File: src/rtl/chrono_ctrl.sv
// Stopwatch controller: debounces Start/Stop and Lap/Reset buttons, sequences a
// modulo counter advanced by the 100 ms tick and selects live or lap value for display.
module chrono_ctrl #(
  parameter int unsigned CNT_WIDTH  = 8,
  parameter int unsigned CNT_MOD    = 256,
  parameter int unsigned DEB_WIDTH  = 16,
  parameter int unsigned DEB_CYCLES = 25000,
  parameter bit          BTN_ACTIVE = 1'b1
) (
  input  logic                 ClkIn,
  input  logic                 nRst,
  input  logic                 Tick,
  input  logic                 BtnSS,
  input  logic                 BtnLR,
  output logic [CNT_WIDTH-1:0] Count,
  output logic [CNT_WIDTH-1:0] DispValue,
  output logic                 Running,
  output logic                 LapShown,
  output logic                 Wrap
);

  localparam int unsigned NBTN   = 2;
  localparam int unsigned BTN_SS = 0;
  localparam int unsigned BTN_LR = 1;

  localparam logic [CNT_WIDTH-1:0] CNT_MAX  = CNT_WIDTH'(CNT_MOD - 1);
  localparam logic [DEB_WIDTH-1:0] DEB_LAST = DEB_WIDTH'(DEB_CYCLES - 1);

  typedef enum logic [1:0] {
    ST_IDLE = 2'd0,
    ST_RUN  = 2'd1,
    ST_LAP  = 2'd2,
    ST_STOP = 2'd3
  } state_t;

  // Button path, index 0 = Start/Stop, 1 = Lap/Reset; all levels are "pressed = 1"
  logic [NBTN-1:0]      w_raw;
  logic [NBTN-1:0]      r_s1;
  logic [NBTN-1:0]      r_s2;
  logic [NBTN-1:0]      r_lvl;
  logic [NBTN-1:0]      r_lvl_d;
  logic [NBTN-1:0]      r_pulse;
  logic [DEB_WIDTH-1:0] r_deb_cnt [NBTN];

  logic w_pss;
  logic w_plr;

  state_t               r_state;
  state_t               w_state_nxt;
  logic [CNT_WIDTH-1:0] r_count;
  logic [CNT_WIDTH-1:0] r_lap;
  logic [CNT_WIDTH-1:0] r_disp;
  logic                 r_running;
  logic                 r_lap_shown;
  logic                 r_wrap;

  logic [CNT_WIDTH-1:0] w_cnt_nxt;
  logic [CNT_WIDTH-1:0] w_lap_nxt;
  logic [CNT_WIDTH-1:0] w_disp_nxt;
  logic                 w_clr;
  logic                 w_wrap_nxt;

  assign w_raw = {BtnLR, BtnSS} ~^ {NBTN{BTN_ACTIVE}};

  // Synchronizer, stability counter, debounced level and registered press pulse
  always_ff @(posedge ClkIn or negedge nRst) begin
    if (!nRst) begin
      r_s1    <= '0;
      r_s2    <= '0;
      r_lvl   <= '0;
      r_lvl_d <= '0;
      r_pulse <= '0;
      for (int i = 0; i < int'(NBTN); i++) begin
        r_deb_cnt[i] <= '0;
      end
    end else begin
      r_s1    <= w_raw;
      r_s2    <= r_s1;
      r_lvl_d <= r_lvl;
      r_pulse <= r_lvl & ~r_lvl_d;
      for (int i = 0; i < int'(NBTN); i++) begin
        if (r_s2[i] != r_lvl[i]) begin
          if (r_deb_cnt[i] == DEB_LAST) begin
            r_lvl[i]     <= r_s2[i];
            r_deb_cnt[i] <= '0;
          end else begin
            r_deb_cnt[i] <= r_deb_cnt[i] + DEB_WIDTH'(1);
          end
        end else begin
          r_deb_cnt[i] <= '0;
        end
      end
    end
  end

  assign w_pss = r_pulse[BTN_SS];
  assign w_plr = r_pulse[BTN_LR];

  always_ff @(posedge ClkIn or negedge nRst) begin
    if (!nRst) begin
      r_state <= ST_IDLE;
    end else begin
      r_state <= w_state_nxt;
    end
  end

  // Next state plus next counter, lap and display values; Start/Stop wins over Lap/Reset
  always_comb begin
    w_state_nxt = r_state;
    w_lap_nxt   = r_lap;
    w_cnt_nxt   = r_count;
    w_clr       = 1'b0;
    w_wrap_nxt  = 1'b0;
    case (r_state)
      ST_IDLE: begin
        if (w_pss) w_state_nxt = ST_RUN;
      end
      ST_RUN: begin
        if (w_pss) begin
          w_state_nxt = ST_STOP;
        end else if (w_plr) begin
          w_state_nxt = ST_LAP;
          w_lap_nxt   = r_count;
        end
      end
      ST_LAP: begin
        if (w_pss) begin
          w_state_nxt = ST_STOP;
        end else if (w_plr) begin
          w_state_nxt = ST_RUN;
        end
      end
      ST_STOP: begin
        if (w_pss) begin
          w_state_nxt = ST_RUN;
        end else if (w_plr) begin
          w_state_nxt = ST_IDLE;
          w_clr       = 1'b1;
        end
      end
      default: w_state_nxt = ST_IDLE;
    endcase

    // Counting follows the current state, so a tick on the RUN->STOP edge still counts
    if (w_clr) begin
      w_cnt_nxt = '0;
    end else if (Tick && (r_state == ST_RUN || r_state == ST_LAP)) begin
      if (r_count == CNT_MAX) begin
        w_cnt_nxt  = '0;
        w_wrap_nxt = 1'b1;
      end else begin
        w_cnt_nxt = r_count + CNT_WIDTH'(1);
      end
    end

    w_disp_nxt = (w_state_nxt == ST_LAP) ? w_lap_nxt : w_cnt_nxt;
  end

  always_ff @(posedge ClkIn or negedge nRst) begin
    if (!nRst) begin
      r_count     <= '0;
      r_lap       <= '0;
      r_disp      <= '0;
      r_running   <= 1'b0;
      r_lap_shown <= 1'b0;
      r_wrap      <= 1'b0;
    end else begin
      r_count     <= w_cnt_nxt;
      r_lap       <= w_lap_nxt;
      r_disp      <= w_disp_nxt;
      r_running   <= (w_state_nxt == ST_RUN) || (w_state_nxt == ST_LAP);
      r_lap_shown <= (w_state_nxt == ST_LAP);
      r_wrap      <= w_wrap_nxt;
    end
  end

  assign Count     = r_count;
  assign DispValue = r_disp;
  assign Running   = r_running;
  assign LapShown  = r_lap_shown;
  assign Wrap      = r_wrap;

endmodule

File: config.mk
export PLATFORM = asap7
export DESIGN_NAME = chrono_ctrl
export DESIGN_NICKNAME = d
export VERILOG_FILES = /design/src/rtl/chrono_ctrl.sv
export SDC_FILE = /design/constraint.sdc
export NUM_CORES = 1
export LEC_CHECK = 0
export ABC_AREA = 1
export ABC_CLOCK_PERIOD_IN_PS = 160
export BUFFER_PORTS_ARGS = -buffer_cell BUFx2_ASAP7_75t_R
export CORE_ASPECT_RATIO = 1.5
export CORE_MARGIN = 2
export CORE_UTILIZATION = 38
export CORNER = BC
export DETAILED_ROUTE_END_ITERATION = 7
export PLACE_DENSITY_LB_ADDON = 0.08
export SYNTH_ARGS = -nofsm -noshare
export SYNTH_HDL_FRONTEND = slang
export SYNTH_SLANG_ARGS = --single-unit
File: constraint.sdc
# times in ps, capacitances in fF
create_clock -name ClkIn -period 160 [get_ports ClkIn]
set_input_delay 16 -clock ClkIn [delete_from_list [all_inputs] [get_ports ClkIn]]
set_output_delay 16 -clock ClkIn [all_outputs]
set_load 5 [all_outputs]
==> metrics.csv <==
stage,metric,value,unit
sta,fin_crit_sh,1.099,
run_status,violations,negative setup slack,
synthesis,synthCells,368,
global_route,grt_pass1_wl,1654,µm
placed_design,gp_congestion,0.5040,
sta,fmaxAchievable,5686,MHz
placed_design,io_buffers,23,
cells_and_area,nets,563,
synthesis,ys_seq_area_frac,0.4923,
worst_setup_path,reg2regPathDepth,8,
global_route,grt_pass1_vias,3490,
clock_tree,clockBufferDepth,2,
sta,slew_headroom,0.8244,
power,power_frac_comb,0.083,
routing,drc,0,
worst_setup_path,path_buf_inv,1,
power,p_int,0.6008,mW
worst_setup_path,critPathArrivalTime,210,ps
worst_setup_path,crit_type,reg2reg,
sta,finalSetupViolCount,31,
sta,report.final.slew_viol_count,0,
global_route,overflow,0,
synthesis,synth_area_per_cell,0.1486,µm²
worst_setup_path,reg2reg_to,DispValue[7],
cells_and_area,antenna_cells,0,
sta,rsz0062_at_grt,true,
synthesis,ys_seq_elements,71,
floorplan,core,139.1,µm²
cells_and_area,fin_util,0.5235,
floorplan,pin_count,24,
routing,final_antenna_net_count,0,
routing,routed_via_density,5.300,
power,pwr-share-seq,0.423,
clock_tree,clk_pin_slew,18,ps
power,p_leak,41.46,nW
floorplan,placement_rows,53,
routing,wl_per_cell,1.532,µm
min_path,hold_depth,5,
global_route,grt_usage,0.04969,
clock_tree,cts_sinks,71,
floorplan,initial_utilization,0.3931,
synthesis,yosysUniqueCellTypes,28,
routing,vias,3546,
worst_setup_path,path_cells,NAND2x1 -> AND2x2 -> NOR2x2 -> NOR2x2 -> NOR2x2 -> INVx3 -> NOR2x1 -> AOI21x1,
sta,worstMarginPinSlew,56.19,ps
worst_setup_path,crit_family,simple AND/OR/NAND/NOR gates,
synthesis,syn_area,54.68,µm²
placed_design,post-place-ws,-10.20,ps
cells_and_area,finalNonFillerCells,669,
routing,drt-pass1-iter-count,2,
sta,setup_slack,-15.88,ps
clock_tree,cts_made_buffers,9,
placed_design,dp_cells,622,
power,switching_share,0.3508,
floorplan,die_area,257.8,µm²
placed_design,dp_hpwl,767.8,µm
worst_setup_path,worstPathRequired,194,ps
worst_setup_path,rrSetupSlack,-16,ps
run,drv_cap,0,
min_path,min_delay_worst_endpoint,Count[1],
worst_setup_path,cp-end-kind,register,
floorplan,fp.dieH,18.69,µm
floorplan,dieWidth,13.79,µm
worst_setup_path,startpoint_type,register,
power,power_switching,0.3246,mW
min_path,worstHoldPathType,in2reg,
worst_setup_path,critical-path-slowest-cell,DFFASRHQNx1,
min_path,hp-start,Tick,
cells_and_area,drive_above_1_share,0.3908,
sta,hold_violations,0,
worst_setup_path,crit_path_max_incr_delay,53,ps
worst_setup_path,crit_top_cell,NOR2x2,
clock_tree,cts_tree,done,
placed_design,placed_area,67.27,µm²
routing,drt_iter0_markers,83,
power,powerDensity,12710,nW/µm²
power,pwr-share-clk,0.494,
worst_setup_path,cp_max_fo,5,
clock_tree,root_buffer,BUFx4,
cells_and_area,syn_to_final_growth,33.17,%
power,peakVddDrop,3941,µV
cells_and_area,stdcell_area,72.81,µm²
clock_tree,h-tree-depth,3,
synthesis,yosysWarnings,1,
clock_tree,clkLatencyLatePin,48,ps
routing,drt-total-wl,1025,µm
worst_setup_path,reg2reg_from,r_pulse[0],
sta,fin_crit,175.9,ps
cells_and_area,fillers,733,
run_status,status,finished with violations,
global_route,grt_max_degree,28,
sta,skew,3.751,ps
power,total_power,0.9254,mW
stage by stage:
stage	TNS [ps]	hold WS, ps
floorplan	-64.48	-0.9035
global placement	-84.82	17.10
detailed placement	-122.9	17.24
CTS	-191.9	0.02898
global route	-391.8	1.683
finish	-212.3	3.752
timing repair:
item / in CTS / in global routing
gates resized for setup: 19 / 13
cloned: 1 / 1
endpoints found under the setup margin: 43 / 46
hold buffers: 10 / 1
pin swaps: 23 / 23
hold endpoints to repair: 15 / 1
setup buffers: 10 / 9
final cells by class:
class                   instances  area (µm²)  area share
flip-flops and latches         71       26.91      0.3696
multi-input cells             225       24.92      0.3422
repair buffers                114       10.02      0.1376
inverters                      66       3.149     0.04325
tie cells                      71       3.106     0.04265
well taps                     106       3.091     0.04245
clock buffers                  10       1.094     0.01502
clock inverters                 6      0.5249    0.007209
power by group through the flow:
stage	clock network (mW)	registers, mW	logic, mW
final	0.457	0.391	0.0772
after global routing	0.486	0.391	0.0824
after CTS	0.466	0.391	0.0757
after detailed placement	0	0.403	0.0675
after global placement	0	0.403	0.0671
after floorplan	0	0.403	0.0386
routing by layer:
metal  vias up  wire length, µm  global-route usage  share of wire
M7           -                0                   0              0
M6           0                0                   0              0
M5           0               23             0.01827          0.022
M4          21               27             0.01075          0.026
M3          68              605              0.1163           0.59
M2        2009              368             0.09357           0.36
M1        1448                -                   -              -
state kept, by name (all words and copies together), names as in the netlist:
name and cells:
r_pulse 2, r_s2 2, r_s1 2, Count 8, r_lvl 2, r_lvl_d 2, r_state 2, LapShown 1
r_lap 8, Running 1, r_deb_cnt 32, Wrap 1, DispValue 8
cell usage after synthesis (all sizes together):
library cell / number / area share
DFFASRHQN: 71 / 0.49
INV: 66 / 0.055
NAND2: 49 / 0.089
NOR2: 48 / 0.085
OAI21: 23 / 0.049
AND2: 20 / 0.032
AND3: 12 / 0.019
AOI21: 12 / 0.026
AO21: 11 / 0.018
OA21: 9 / 0.017
NAND3: 7 / 0.021
XOR2: 7 / 0.021
NOR3: 6 / 0.018
OR4: 6 / 0.011
AND4: 5 / 0.0093
BUF: 5 / 0.016
OR2: 5 / 0.0080
XNOR2: 3 / 0.0088
OA22: 1 / 0.0027
OR3: 1 / 0.0016
TIEHI: 1 / 0.00080
cells by family after synthesis:
logic type | Yosys count | synth area share
buffers and inverters | 71 | 0.07173
flip-flops | 71 | 0.4923
XOR/XNOR | 10 | 0.02933
AO/OA/AOI/OAI | 56 | 0.1117
AND/OR/NAND/NOR | 159 | 0.2941
other | 1 | 0.0008000
cells in the final DEF (no fill, tap or decap), types with 8 or more instances in the layout:
cell type,n
OAI21x1,23
AO21x1,11
DFFASRHQNx1,71
BUFx2,31
INVx1,51
BUFx4,9
BUFx6f,8
AOI21x1,12
BUFx3,74
NAND2x1,33
NAND2x2,16
OA21x2,9
NOR2x2,10
TIEHIx1,71
AND3x1,10
INVx2,12
AND2x2,17
NOR2x1,38
tightest hold or removal path: stages:
cell     delay, ps
BUFx2           12
NAND2x2         10
INVx2            7
NAND2x1          8
AOI21x1         10
worst max-delay path by stage:
stage                        from       endpoint  slack (ps)  cells after the start
floorplan              r_state[1]   DispValue[3]          -8                      7
global placement    r_deb_cnt[16]  r_deb_cnt[23]          -7                      5
finish                 r_pulse[0]   DispValue[7]         -16                      8
CTS                    r_pulse[0]   DispValue[6]         -13                      8
detailed placement     r_pulse[0]   DispValue[5]         -10                      8
global route           r_pulse[0]   DispValue[7]         -21                      8
Power figures use the tool's default switching activity.
